<file path="src/rtl/pcie_dll_acknak_sched_pkg.sv">
// Shared types and constants for the DLL Ack/Nak scheduler.
package PCIe_PKG;
  localparam int PCIe_SEQ_W = 12;
  localparam logic [7:0] DLLP_ACK = 8'h00;
  localparam logic [7:0] DLLP_NAK = 8'h10;

  typedef struct packed {
    logic [7:0]            ack_or_nak;
    logic [PCIe_SEQ_W-1:0] seq_num;
  } dllp_packet;

  typedef enum logic [1:0] {
    IDLE = 2'b00,
    PEND = 2'b01,
    HOLD = 2'b10
  } acknak_state_e;
endpackage

</file>
<file path="src/rtl/pcie_dll_acknak_sched_timer.sv">
// Saturating pending-Ack timer; expired reflects the value it would hold after this edge.
module pcie_acknak_timer #(
  parameter int ACK_TIMEOUT = 64
) (
  input  logic clk,
  input  logic rst_n,
  input  logic run,
  input  logic clear,
  output logic expired
);
  localparam int TW = $clog2(ACK_TIMEOUT + 1);
  localparam logic [TW-1:0] TMAX = TW'(ACK_TIMEOUT);

  logic [TW-1:0] cnt, cnt_inc;

  always_comb cnt_inc = (run && cnt != TMAX) ? cnt + TW'(1) : cnt;
  assign expired = (cnt_inc == TMAX);

  always_ff @(posedge clk or negedge rst_n)
    if (!rst_n) cnt <= '0;
    else        cnt <= clear ? '0 : cnt_inc;
endmodule

</file>
<file path="src/rtl/pcie_dll_acknak_sched.sv">
// Ack/Nak DLLP scheduler: coalesces Acks, times them out, collapses Nak episodes.
// Optional PCIE_ACKNAK_STATS_EN builds saturating Ack/Nak handshake counters.
module pcie_dll_acknak_sched
  import PCIe_PKG::*;
#(
  parameter int ACK_COALESCE = 4,
  parameter int ACK_TIMEOUT  = 64
) (
  input  logic        clk,
  input  logic        rst_n,
  input  logic        dllp_valid_i,
  input  dllp_packet  dllp_i,
  output logic        dllp_valid_o,
  output dllp_packet  dllp_o,
  input  logic        dllp_ready_i,
  output logic [15:0] ack_cnt_o,
  output logic [15:0] nak_cnt_o
);
  localparam int GW = $clog2(ACK_COALESCE + 1);
  localparam logic [GW-1:0] GMAX = GW'(ACK_COALESCE);

  acknak_state_e         state;
  logic [PCIe_SEQ_W-1:0] last_good_seq, seq_n;
  logic [GW-1:0]         good_cnt, good_cnt_n;
  logic ack_pend, nak_pend, nak_sched;
  logic ack_pend_n, nak_pend_n, nak_sched_n;
  logic good, bad, slot_free, nak_load, ack_load, any_load, expired;

  // Next-state values fold in this edge's verdict so a trigger loads immediately.
  always_comb begin
    good        = dllp_valid_i && (dllp_i.ack_or_nak == DLLP_ACK);
    bad         = dllp_valid_i && (dllp_i.ack_or_nak == DLLP_NAK);
    seq_n       = good ? dllp_i.seq_num : last_good_seq;
    ack_pend_n  = ack_pend | good;
    good_cnt_n  = (good && good_cnt != GMAX) ? good_cnt + GW'(1) : good_cnt;
    nak_pend_n  = nak_pend | (bad & ~nak_sched);
    nak_sched_n = ~good & (nak_sched | bad);
    slot_free   = ~dllp_valid_o | dllp_ready_i;
    nak_load    = slot_free & nak_pend_n;
    ack_load    = slot_free & ~nak_pend_n & ack_pend_n & ((good_cnt_n == GMAX) | expired);
    any_load    = nak_load | ack_load;
  end

  pcie_acknak_timer #(.ACK_TIMEOUT(ACK_TIMEOUT)) u_timer (
    .clk     (clk),
    .rst_n   (rst_n),
    .run     (ack_pend),
    .clear   (any_load),
    .expired (expired)
  );

  // HOLD is the only state with bit 1 set, so valid comes straight off a flop.
  assign dllp_valid_o = state[1];

  always_ff @(posedge clk or negedge rst_n)
    if (!rst_n) begin
      state         <= IDLE;
      dllp_o        <= '0;
      last_good_seq <= '1;
      good_cnt      <= '0;
      ack_pend      <= 1'b0;
      nak_pend      <= 1'b0;
      nak_sched     <= 1'b0;
    end else begin
      last_good_seq <= seq_n;
      nak_sched     <= nak_sched_n;
      ack_pend      <= ack_pend_n & ~any_load;
      nak_pend      <= nak_pend_n & ~nak_load;
      good_cnt      <= any_load ? '0 : good_cnt_n;
      if (any_load) dllp_o <= '{ack_or_nak: nak_load ? DLLP_NAK : DLLP_ACK, seq_num: seq_n};
      if (any_load || (dllp_valid_o && !dllp_ready_i)) state <= HOLD;
      else if (ack_pend_n || nak_pend_n)               state <= PEND;
      else                                             state <= IDLE;
    end

`ifdef PCIE_ACKNAK_STATS_EN
  logic hs;
  assign hs = dllp_valid_o & dllp_ready_i;

  always_ff @(posedge clk or negedge rst_n)
    if (!rst_n) begin
      ack_cnt_o <= '0;
      nak_cnt_o <= '0;
    end else if (hs) begin
      if (dllp_o.ack_or_nak == DLLP_ACK && ack_cnt_o != 16'hFFFF) ack_cnt_o <= ack_cnt_o + 16'd1;
      if (dllp_o.ack_or_nak == DLLP_NAK && nak_cnt_o != 16'hFFFF) nak_cnt_o <= nak_cnt_o + 16'd1;
    end
`else
  assign ack_cnt_o = '0;
  assign nak_cnt_o = '0;
`endif
endmodule
</file>
<file path="config.mk">
export PLATFORM = ihp-sg13g2
export DESIGN_NAME = pcie_dll_acknak_sched
export DESIGN_NICKNAME = d
export VERILOG_FILES = /design/src/rtl/pcie_dll_acknak_sched_pkg.sv /design/src/rtl/pcie_dll_acknak_sched_timer.sv /design/src/rtl/pcie_dll_acknak_sched.sv
export SDC_FILE = /design/constraint.sdc
export NUM_CORES = 1
export LEC_CHECK = 0
export ABC_AREA = 1
export BUFFER_PORTS_ARGS = -buffer_cell sg13g2_buf_4
export CAP_MARGIN = 25
export CORE_UTILIZATION = 26
export DETAILED_ROUTE_END_ITERATION = 7
export SYNTH_ARGS = -nofsm -noshare
export SYNTH_HDL_FRONTEND = slang
export SYNTH_SLANG_ARGS = --single-unit
</file>
<file path="constraint.sdc">
create_clock -name clk -period 1.6 [get_ports clk]
set_clock_uncertainty 0.15 [all_clocks]
set_input_delay 0.48 -clock clk [delete_from_list [all_inputs] [get_ports clk]]
set_output_delay 0.48 -clock clk [all_outputs]
set_load 0.005 [all_outputs]
</file>
# ---- Yosys cells after proc, flatten, opt, wreduce, memory -nomap -nowiden
# Index checks and enable logic that the tools add are counted.
dict set report word_totals {
  output_inout_bits 53
  wordCells 53
  register_bits 47
}
dict set report classes {
  n_bitwise 20
  muxes 8
  reduce_logical 9
  n_eq_ne 5
  addsub 2
}
# op count
set op_table {}
lappend op_table {{2-to-1 mux 7 bit} 2}
lappend op_table {{2-to-1 mux 12 bit} 1}
lappend op_table {{bitwise AND 1 bit} 8}
lappend op_table {{== test 8 x 5 -> 1 bit, second input constant} 1}
lappend op_table {{logical NOT 8 bit} 1}
lappend op_table {{adder 7 x 1 -> 7 bit, second input constant} 1}
lappend op_table {{== test 7 bit, second input constant} 1}
lappend op_table {{inequality test 7 bit, second input constant} 1}
lappend op_table {{2-to-1 mux 3 bit} 2}
lappend op_table {{inverter 1 bit} 6}
lappend op_table {{bitwise OR 1 bit} 6}
lappend op_table {{logical AND 1 bit} 5}
lappend op_table {{2-to-1 mux 5 bit} 1}
lappend op_table {{adder 3 x 1 -> 3 bit, second input constant} 1}
lappend op_table {{== test 3 bit, second input constant} 1}
lappend op_table {{inequality test 3 bit, second input constant} 1}
lappend op_table {{logical OR 1 bit} 2}
lappend op_table {{2-to-1 mux 2 bit} 1}
lappend op_table {{logical NOT 1 bit} 1}
lappend op_table {{2-to-1 mux 1 bit} 1}

# ---- Longest topological paths before layout
# Gate-level depths: netlist (run 1).
dict set report depth {
  depth_word 11
  depth_mapped 14
  ltp_nobuf 13
}

# ---- Cells and area by module
# Synthesis (run 1) repeated with hierarchy kept, for this count alone.
dict set report hier_totals {
  cells_unflattened 242
  area_unflattened_um2 3587.0
}
# mod seq_area_each_um2 area_each_um2 instances cells_each
set modules_own_cells {}
lappend modules_own_cells {pcie_dll_acknak_sched 1567.6 2908.4 1 198}
lappend modules_own_cells {pcie_acknak_timer 342.9 678.6 1 44}

# ---- Worst setup path before layout (run 1)
# No wires, ideal clock.
dict set report synth_timing {
  path_kind {in2reg}
  start {in dllp_i[15] (netlist name)}
  end {reg u_timer.cnt[1]}
  setup_ns 0.120
  arrival_ns 1.432
  path_buffers 2
  path_slack_ns -0.102
  stages 13
  path_cell_list {nor2_2 nand3_1 nor2_2 nand2_2 buf_4 o21ai_1 nor2_1 nand2_1 nand2_1 nand2_2 nand2_2 buf_4 nor2_2}
}
dict set report synth_between {
  elab_chain_len 10
}
# element line_no
set synth_lines {}
lappend synth_lines {{start, declared} pcie_dll_acknak_sched.sv:12} ;# input dllp_packet dllp_i,
lappend synth_lines {{== test 8 x 5 -> 1 bit} pcie_dll_acknak_sched.sv:32} ;# bad = dllp_valid_i && (dllp_i.ack_or_nak == DLLP_NAK);
lappend synth_lines {{logical AND 1 bit} pcie_dll_acknak_sched.sv:32}
lappend synth_lines {{bitwise AND 1 bit} pcie_dll_acknak_sched.sv:36} ;# nak_pend_n = nak_pend | (bad & ~nak_sched);
lappend synth_lines {{bitwise OR 1 bit} pcie_dll_acknak_sched.sv:36}
lappend synth_lines {{inverter 1 bit} pcie_dll_acknak_sched.sv:40} ;# ack_load = slot_free & ~nak_pend_n & ack_pend_n & ((good_cnt_n == GMAX) | expired);
lappend synth_lines {{bitwise AND 1 bit (3 in series)} pcie_dll_acknak_sched.sv:40}
lappend synth_lines {{bitwise OR 1 bit *} pcie_dll_acknak_sched.sv:41} ;# any_load = nak_load | ack_load;
lappend synth_lines {{2-to-1 mux 7 bit *} pcie_dll_acknak_sched_timer.sv:21} ;# else cnt <= clear ? '0 : cnt_inc;
lappend synth_lines {{end signal, assigned} pcie_dll_acknak_sched_timer.sv:21}
lappend synth_lines {{end, declared} pcie_dll_acknak_sched_timer.sv:14} ;# logic [TW-1:0] cnt, cnt_inc;
# Mark *: on every way between the ends. The rest lies on a longest branch, timed or not.
# A chain may end at the register's enable or synchronous reset.

# ---- Worst setup path in the final report (run 1)
dict set report layout_timing {
  start {reg ack_pend}
  end {reg dllp_o[6] (netlist name)}
}
dict set report layout_between {
  elab_chain_len 6
}
# element line_no
set layout_lines {}
lappend layout_lines {{start, declared} pcie_dll_acknak_sched.sv:25} ;# logic ack_pend, nak_pend, nak_sched;
lappend layout_lines {{start signal, assigned} pcie_dll_acknak_sched.sv:67} ;# ack_pend <= ack_pend_n & ~any_load;
lappend layout_lines {{logical AND 1 bit} pcie_dll_acknak_sched_timer.sv:16} ;# always_comb cnt_inc = (run && cnt != TMAX) ? cnt + TW'(1) : cnt;
lappend layout_lines {{2-to-1 mux 7 bit} pcie_dll_acknak_sched_timer.sv:16}
lappend layout_lines {{== test 7 bit} pcie_dll_acknak_sched_timer.sv:17} ;# assign expired = (cnt_inc == TMAX);
lappend layout_lines {{bitwise OR 1 bit} pcie_dll_acknak_sched.sv:40}
lappend layout_lines {{bitwise AND 1 bit *} pcie_dll_acknak_sched.sv:40}
lappend layout_lines {{bitwise OR 1 bit *} pcie_dll_acknak_sched.sv:41}
lappend layout_lines {{end signal, assigned} pcie_dll_acknak_sched.sv:70} ;# if (any_load) dllp_o <= '{ack_or_nak: nak_load ? DLLP_NAK : DLLP_ACK, seq_num: seq_n};
lappend layout_lines {{end, declared} pcie_dll_acknak_sched.sv:14} ;# output dllp_packet dllp_o,
# Marks and branches as above.

==> results of run 1 <==
how the worst max path moves through the flow:
stage	cells after the start	startpoint	endpoint
finish	12	ack_pend	dllp_o[6]
global route	15	dllp_i[17]	dllp_o[6]
detailed placement	14	dllp_i[17]	dllp_o[6]
floorplan	13	dllp_i[15]	u_timer.cnt[1]
global placement	13	dllp_i[15]	dllp_o[7]
CTS	12	ack_pend	dllp_o[6]
routing by layer:
| metal | GRT usage | routed length, um | vias up |
|---|---|---|---|
| Metal1 | - | - | 846 |
| Metal3 | 0.0626 | 2760 | 4 |
| Metal5 | 0 | 0 | - |
| Metal2 | 0.0937 | 3720 | 626 |
| Metal4 | 0 | 7 | 0 |
sequential cells by signal, summed over array words and instances (netlist names):
register / count
nak_pend: 1
u_timer.cnt: 7
dllp_o: 13
last_good_seq: 12
nak_sched: 1
good_cnt: 3
ack_pend: 1
state: 1
cells in the mapped netlist, types with 2 or more instances:
| library cell | count |
|---|---|
| nor2_2 | 6 |
| nor2_1 | 25 |
| nor2b_2 | 6 |
| xnor2_1 | 5 |
| buf_1 | 42 |
| a21oi_1 | 2 |
| a21o_1 | 14 |
| buf_4 | 2 |
| nand2_2 | 13 |
| nor2b_1 | 2 |
| dfrbpq_1 | 39 |
| inv_1 | 21 |
| nand3_1 | 19 |
| o21ai_1 | 2 |
| nand2_1 | 31 |
timing repair:
item | CTS | global route
resized for setup | 0 | 7
hold buffers | 0 | 0
endpoints found under the setup margin | 0 | 25
setup buffers | 0 | 7
area by class of cell:
type,count,share of cell area
Sequential cell,39,0.423
Multi-Input combinational cell,130,0.274
Inverter,21,0.0253
Timing Repair Buffer,73,0.185
Tie cell,39,0.0626
Clock buffer,9,0.0289
Clock inverter,1,0.00120
through the flow:
| stage | hold WS [ps] | instance area, um2 | setup TNS, ps | cells |
|---|---|---|---|---|
| 6_report | 149 | 4530 | 0 | 312 |
| 5_1_grt | 171 | 4530 | -1260 | 312 |
| 4_1_cts | 156 | 4450 | 0 | 305 |
| 3_5_place_dp | 141 | 4320 | -4960 | 295 |
| 3_3_place_gp | 133 | 4320 | -4340 | 295 |
| 2_1_floorplan | 124 | 3910 | -2140 | 275 |
kinds of logic after synthesis:
kind of cell    after synthesis  synth area share
xor+xnor                      6            0.0240
buf+inv                      67             0.132
compound gates               20            0.0659
simple gates                104             0.250
other cells                   1           0.00200
flops                        39             0.526
where the power goes:
group	switching [mW]	internal, mW	total [mW]
combinational	0.107	0.122	0.230
clock	0.212	0.208	0.420
sequential	0.0317	1.40	1.43
worst max-delay path, stage by stage, from the launching register on:
cell	delay [ps]
dfrbpq_2	200
nand2_2	80
nor3_2	140
nand3_1	160
xnor2_1	140
nor2_1	70
nand3_1	90
nand2_1	60
nand2_2	80
nand2_2	70
buf_2	110
nand2_1	50
nand2_1	30
==> metrics.txt, run 1 <==
Tapcell Cnt 0; number of inserted filler cells in the final layout ~900; final estimated routing congestion in global placement between 0.4 and 0.5; period utilisation layout 0.973; cell depth of the worst min-delay path 2; critical path start-end classification reg -> reg; hold path start dllp_o[16]; RR Startpoint ack_pend; first-pass GRT wire length roughly 10000 um; final cell utilization of the core 0.339; run status completed; Pre-Repair DR Iteration Count 4; number of buffer cells added on primary ports 37; TritonCTS clock tree done; Cell Rows 30; total power draw ~2.1 mW; initial antenna violation count 0; synthesis warning total 1; library cell occupying the most area in the post-synthesis netlist dfrbpq_1; Inserted Clock Buffers 9; transition at the pin with the smallest max-transition slack between 200 and 250 ps; dominant cells by area after synthesis dfrbpq_1, buf_1, nand2_1, nor2_1, a21o_1; synthesized flop and latch total 39; total routed wirelength ~6500 um; largest net degree at the start of global routing 9; DIE AREA ~23,000 um2; sum of net half-perimeters after detailed placement about 5300 um; max-fanout violation count 0; share of post-route cells with drive strength above 1 0.269; Die Span X 153 um; Fmax achieved 642 MHz; final-report setup violation count 0; unique cell type count in the Yosys netlist 23; final antenna-violating net count 0; type of the most critical hold path reg -> reg; count of mapped cells out of synthesis 237; CP Max Fanout 4; power per standard cell area between 400 and 500 nW/um2; max-capacitance violation count 0; maximum buffer depth of the clock tree 2; routed vias 1,476; end of the worst register-to-register path dllp_o[6]; worst setup slack for register-to-register paths between 40 and 50 ps; Primary FF master, synth dfrbpq_1; area of combinational cells with multiple inputs around 1200 um2; pre-CTS setup slack -185 ps; area added between synthesis and finish 24.6%; required time reported for the critical path endpoint approximately 1600 ps; number of DRC markers in iteration 0 63; cell depth of the worst flop-to-flop path 12; kind of end point of the critical path register; standard cell core area ~13,000 um2; highest-count cells in the layout ignoring fill and taps buf_4, tielo, dfrbpq_1, nand2_1, buf_1; num ports between 70 and 80; CP startpoint kind register; storage element area 1910 um2; Wirelength per Cell 20.8 um; area share of the leading cell type in the synthesized netlist 0.526; Worst Hold End dllp_o[16]; maximum resistive drop on vdd 0.0107 V; Via density 4.73; initial core utilization 0.272; Relative slew margins 0.913; setup repair after global routing missed its margin true; data arrival time of the critical path roughly 1500 ps; most frequent standard cell in the layout excluding fill and tap cells buf_4; number of global-route vias before repair roughly 1,600; H-tree Lvls 3; clk sinks 39; post-layout minimum cycle time ~1600 ps; final routed DRC violation total 0; vertical die dimension ~150 um; gr usage total 0.0382; worst setup slack after layout roughly 43 ps; clock root buffer buf_4; cell leakage power roughly 570 nW; diode insertion count for antenna repair 0; total congestion overflow 0; combined area of all synthesized cells ~3600 um2; number of nets in the layout 337; Reg clk slew, reported paths about 40 ps; Max Slew Vio Count 0; sequential fraction of the synthesis area 0.526; Post-Synthesis Mean Instance Area 15.3 um2; Final Hold Vio Count 0; clock latency on the worst-skew pair 230 ps
No activity file was read; power rests on OpenSTA's default activity.
==> run 2, diff against run 1 <==
- ABC_AREA: 1 -> default
==> metrics.txt, run 2 <==
run status completed; library cell occupying the most area in the post-synthesis netlist dfrbpq_1; registers with the most flip-flops dllp_o x13, last_good_seq x12, u_timer.cnt x7; max-capacitance violation count 0 (unchanged); final estimated routing congestion in global placement 0.537 (+9.0%); power per standard cell area 612 nW/um2 (+33%); most frequent standard cell in the layout excluding fill and tap cells buf_4; Wirelength per Cell 22.5 um (+8.3%); post-layout minimum cycle time 1590 ps (+36.6 ps); Worst path max stage delay 190 ps (about the same); gr usage total 0.0397 (+0.00155); highest-count cells in the layout ignoring fill and taps buf_4, tielo, dfrbpq_1, nor2_1, buf_1; transition at the pin with the smallest max-transition slack 240 ps (+21.2 ps); Fmax achieved 628 MHz (-2.3%); maximum resistive drop on vdd 0.00536 V (-50%); largest net degree at the start of global routing 9 (unchanged); max-fanout violation count 0 (unchanged); worst setup slack after layout 6.43 ps (-36.6 ps); dominant cells by area after synthesis dfrbpq_1, buf_1, mux2_1, nor2_1, nor2b_1; cell leakage power 562 nW (-0.90%); Tapcell Cnt 0 (unchanged); setup repair after global routing missed its margin true; number of inserted filler cells in the final layout 866 (-4.1%); number of global-route vias before repair 1,608 (-2.1%); Final Hold Vio Count 0 (unchanged); sum of net half-perimeters after detailed placement 5170 um (-1.8%); Die Span X 151 um (-1.5%); maximum buffer depth of the clock tree 2 (unchanged); placed inst area 4200 um2 (-2.6%); Metal2 Wirelength 3400 um (-8.6%); final design area excluding fillers 4410 um2 (-2.6%); Cell Rows 30 (unchanged); number of DRC markers in iteration 0 44 (-30%); Max Slew Vio Count 0 (unchanged); CP startpoint kind input pin; Via density 4.80 (+1.4%); kind of end point of the critical path register; pre-CTS setup slack -196 ps (-11.6 ps); register name with the most flops dllp_o; share of post-route cells with drive strength above 1 0.202 (-0.0671); total congestion overflow 0 (unchanged); Inserted Clock Buffers 9 (unchanged); worst path cell trace buf_16 -> nor4_2 -> nand4_1 -> or3_1 -> a21o_1 -> nand2b_2 -> buf_8 -> mux2_1; final antenna-violating net count 0 (unchanged); required time reported for the critical path endpoint 1550 ps (about the same); count of mapped cells out of synthesis 210 (-11%); area added between synthesis and finish 26.1%; cell types with the highest counts after synthesis buf_1, dfrbpq_1, nor2_1, inv_1, nand2_1; Slowest-stage cell, CP nand4_1; period utilisation layout 0.996 (+0.0229); routed wire length on Metal3 2920 um (+5.8%); first-pass GRT wire length 9890 um (-0.80%); type of the most critical hold path reg -> reg; synthesis warning total 1 (unchanged); clock latency on the worst-skew pair 220 ps (about the same); H-tree Lvls 3 (unchanged); total routed wirelength 6340 um (-2.1%); Primary FF master, synth dfrbpq_1; Reg clk slew, reported paths 40 ps (about the same); area share of the leading cell type in the synthesized netlist 0.547 (+0.0207); diode insertion count for antenna repair 0 (unchanged); num ports 77 (unchanged); routed length on Metal4 30 um (+330%); sequential fraction of the synthesis area 0.547 (+0.0207); critical path start-end classification in -> reg; number of flip-flops under the largest register name 13 (unchanged); final-report setup violation count 0 (unchanged); initial antenna violation count 0 (unchanged); number of buffer cells added on primary ports 37 (unchanged); Post-Synthesis Mean Instance Area 16.6 um2 (+8.6%); DIE AREA 22,800 um2 (-2.9%); data arrival time of the critical path 1550 ps (+30 ps); total power draw 2.70 mW (+30%); CP Max Fanout 8 (+4); routed vias 1,353 (-8.3%); unique cell type count in the Yosys netlist 29 (+26%); combined area of all synthesized cells 3490 um2 (-3.8%); clk sinks 39 (unchanged); final routed DRC violation total 0 (unchanged); Relative slew margins 0.904 (-0.00846); initial core utilization 0.267 (-0.00488); Pre-Repair DR Iteration Count 4 (unchanged); TritonCTS clock tree done; clock root buffer buf_4; standard cell core area 13,100 um2 (-2.0%); most frequently used cell type in the post-synthesis netlist buf_1; vertical die dimension 151 um (-1.5%); synthesized flop and latch total 39 (unchanged); number of standard cells in the layout, taps in and fillers out 282 (-9.6%); number of nets in the layout 307 (-8.9%); count of placed standard cells including taps 270 (-8.5%)
## run 2: report_power, final
group | total (mW) | internal, mW | switching, mW
Sequential | 1.77 | 1.66 | 0.114
Combinational | 0.503 | 0.317 | 0.186
Clock | 0.418 | 0.208 | 0.209
Total | 2.70 | 2.19 | 0.509
## run 2: repair_timing
action,4_1_cts,5_1_grt
resized for setup,0,6
setup buffers,0,2
setup endpoints to repair,0,20
hold buffers,0,0
## run 2: layout make-up
type                       count  area (um2)  share of cell area
timing repair buffer          68         849               0.193
sequential                    39        1910               0.434
inverter                      18        98.0              0.0222
clock buffer                   9         131              0.0297
clock inverter                 1        5.44             0.00124
tie                           39         283              0.0643
multi-input combinational    108        1130               0.256
## run 2: worst paths after layout
path	from	endpoint	slack, ps	depth (start not counted)
setup reg to reg	u_timer.cnt[2]	dllp_o[9]	80	7
min in group asynchronous	rst_n	last_good_seq[10]	310	1
max in group asynchronous	rst_n	nak_sched	670	3
hold / removal	dllp_o[16]	dllp_o[16]	170	1
setup / recovery	dllp_i[18]	dllp_o[9]	6	8
hold reg to reg	dllp_o[16]	dllp_o[16]	170	1
## run 2: worst max-delay path, delay by kind of cell
family / cells / cell delay [ps]
AO/OA/AOI/OAI: 1 / 130
buffers and inverters: 2 / 170
multiplexers: 1 / 160
AND/OR/NAND/NOR: 4 / 620
## run 2: through the flow
| step | utilization | TNS (ps) | hold WS [ps] |
|---|---|---|---|
| after floorplan | - | -163 | 129 |
| after global placement | 0.322 | -3620 | 159 |
| after detailed placement | 0.322 | -4440 | 161 |
| after CTS | 0.332 | 0 | 174 |
| after global routing | 0.337 | -437 | 183 |
| final | 0.337 | 0 | 170 |
## run 2: cells by family (layout without fill, tap and decap cells)
kind of cell | count (synthesis) | after routing | synth area share
AND/OR/NAND/NOR | 79 | 79 | 0.198
buffers and inverters | 62 | 96 | 0.130
flip-flops | 39 | 39 | 0.547
multiplexers | 13 | 13 | 0.0675
AO/OA/AOI/OAI | 9 | 9 | 0.0270
XOR/XNOR | 7 | 7 | 0.0291
other | 1 | 39 | 0.00208
## run 2: per-layer routing
layer   vias to the layer above  global-route usage  part of all wire
Metal5                        -                   0                 0
Metal4                        0                   0            0.0047
Metal3                        8              0.0701              0.46
Metal2                      578              0.0908              0.54
Metal1                      767                   -                 -
==> run 3, diff against run 2 <==
- PLACE_DENSITY: default -> 0.57
==> metrics.txt, run 3 (same netlist as run 2, synthesis figures left out) <==
run status completed; Fmax achieved 657 MHz (+4.7%); H-tree Lvls 3 (unchanged); worst path cell trace buf_4 -> nor4_2 -> nand4_1 -> or3_1 -> a21o_1 -> nand2b_2 -> buf_8 -> mux2_1; Pre-Repair DR Iteration Count 2 (-2); maximum resistive drop on vdd 0.00382 V (-29%); CP Max Fanout 8 (unchanged); initial core utilization 0.267 (unchanged); TritonCTS clock tree done; setup repair after global routing missed its margin false; period utilisation layout 0.951 (-0.0446); max-fanout violation count 0 (unchanged); first-pass GRT wire length 9540 um (-3.6%); maximum buffer depth of the clock tree 2 (unchanged); Cell Rows 30 (unchanged); total congestion overflow 0 (unchanged); Final Hold Vio Count 0 (unchanged); share of post-route cells with drive strength above 1 0.197 (-0.00494); num ports 77 (unchanged); net load switching power 0.514 mW (+0.94%); area added between synthesis and finish 25.5%; post-layout minimum cycle time 1520 ps (-71.3 ps); internal power summed over all cells 2.19 mW (about the same); cell leakage power 565 nW (+0.64%); total routed wirelength 6200 um (-2.2%); type of the most critical hold path reg -> reg; gr usage total 0.0390 (-0.000757); combinational share of power 0.188 (about the same); area of combinational cells with multiple inputs 1130 um2 (unchanged); required time reported for the critical path endpoint 1560 ps (about the same); data arrival time of the critical path 1480 ps (-70 ps); Relative slew margins 0.904 (about the same); clock latency on the worst-skew pair 230 ps (about the same); clk sinks 39 (unchanged); transition at the pin with the smallest max-transition slack 240 ps (+0.231 ps); total power draw 2.70 mW (+0.18%); Die Span X 151 um (unchanged); highest-count cells in the layout ignoring fill and taps buf_4, tielo, dfrbpq_1, nor2_1, buf_1; CP startpoint kind input pin; standard cell core area 13,100 um2 (unchanged); kind of end point of the critical path register; Switching Fraction 0.190 (+0.00144); Tapcell Cnt 0 (unchanged); Max Slew Vio Count 0 (unchanged); cell family contributing the most delay on the critical path simple AND/OR/NAND/NOR gates; sum of net half-perimeters after detailed placement 5130 um (-0.92%); DIE AREA 22,800 um2 (unchanged); number of buffer cells added on primary ports 37 (unchanged); Metal2 Wirelength 3270 um (-3.7%); storage element area 1910 um2 (unchanged); Worst path max stage delay 170 ps (-20 ps); Wirelength per Cell 21.8 um (-2.9%); Slowest-stage cell, CP nor4_2; Reg clk slew, reported paths 40 ps (about the same); critical path start-end classification in -> reg; final routed DRC violation total 0 (unchanged); routed length on Metal4 19 um (-37%); number of buffers and inverters on the critical path 2 (unchanged); setup bufs post-CTS 0 (unchanged); routed wire length on Metal3 2910 um (-0.17%); final estimated routing congestion in global placement 0.517 (-3.8%); number of flip-flops under the largest register name 13 (unchanged); largest net degree at the start of global routing 9 (unchanged); most frequent standard cell in the layout excluding fill and tap cells buf_4; number of standard cells in the layout, taps in and fillers out 284 (+0.71%); diode insertion count for antenna repair 0 (unchanged); power per standard cell area 616 nW/um2 (+0.59%); proportion of power drawn by the clock network 0.156 (about the same); vertical die dimension 151 um (unchanged); number of DRC markers in iteration 0 29 (-34%); number of global-route vias before repair 1,515 (-5.8%); routed vias 1,350 (-0.22%); power share of the sequential group 0.657 (about the same); number of inserted filler cells in the final layout 851 (-1.7%); register name with the most flops dllp_o; max-capacitance violation count 0 (unchanged); final-report setup violation count 0 (unchanged); initial antenna violation count 0 (unchanged); Inserted Clock Buffers 9 (unchanged); registers with the most flip-flops dllp_o x13, last_good_seq x12, u_timer.cnt x7; clock root buffer buf_4; final antenna-violating net count 0 (unchanged); number of nets in the layout 309 (+0.65%); count of placed standard cells including taps 274 (+1.5%); Via density 4.75 (-0.92%)
[run 3: cell types whose count changed in the layout (fill, tap and decap cells not counted)]
cell | previous run | this run
buf_4 | 45 | 46
buf_2 | 4 | 3
buf_1 | 24 | 27
buf_16 | 1 | 0
[run 3: final cells by class]
type                       count  share of cell area
multi-input combinational    108               0.257
sequential                    39               0.435
clock buffer                   9              0.0298
tie                           39              0.0645
inverter                      18              0.0223
timing repair buffer          70               0.189
clock inverter                 1             0.00124
[run 3: power by group through the flow]
stage               combinational (mW)  clock (mW)  sequential (mW)
floorplan                        0.259           0             1.77
global placement                 0.501           0             1.79
detailed placement               0.515           0             1.79
CTS                              0.515       0.437             1.78
global route                     0.565       0.475             1.80
finish                           0.507       0.420             1.77
[run 3: layer usage]
metal,share of wire,track usage
Metal4,0.0031,0
Metal2,0.53,0.0926
Metal5,0,0
Metal3,0.47,0.0660
[run 3: final timing paths]
kind	start	endpoint	slack, ps	cells past startpoint
max	dllp_i[14]	dllp_o[3]	80	8
min	dllp_o[16]	dllp_o[16]	170	1
max reg2reg	u_timer.cnt[3]	dllp_o[3]	170	7
min reg2reg	dllp_o[16]	dllp_o[16]	170	1
max in group asynchronous	rst_n	dllp_o[5]	700	2
min in group asynchronous	rst_n	last_good_seq[1]	300	1
[run 3: worst reg2reg max path, delay by kind of cell (launching register included)]
family / cells / stage delay [ps]
simple gates: 4 / 540
buf+inv: 1 / 100
flops: 1 / 220
mux: 1 / 160
compound gates: 1 / 140
[run 3: metrics by stage]
stage	util	area [um2]	hold WS, ps	setup WS (ps)	setup TNS [ps]
after floorplan	-	3780	129	-15.8	-163
after global placement	0.325	4250	159	-197	-4290
after detailed placement	0.325	4250	163	-196	-4310
after CTS	0.336	4380	174	43.9	0
after global routing	0.336	4390	189	0.165	0
final	0.336	4390	170	77.7	0
[run 3: timing repair]
| action | 4_1_cts | 5_1_grt |
|---|---|---|
| endpoints found under the hold margin | 0 | 0 |
| setup endpoints to repair | 0 | 8 |
| gates resized for setup | 0 | 2 |
| hold buffers | 0 | 0 |
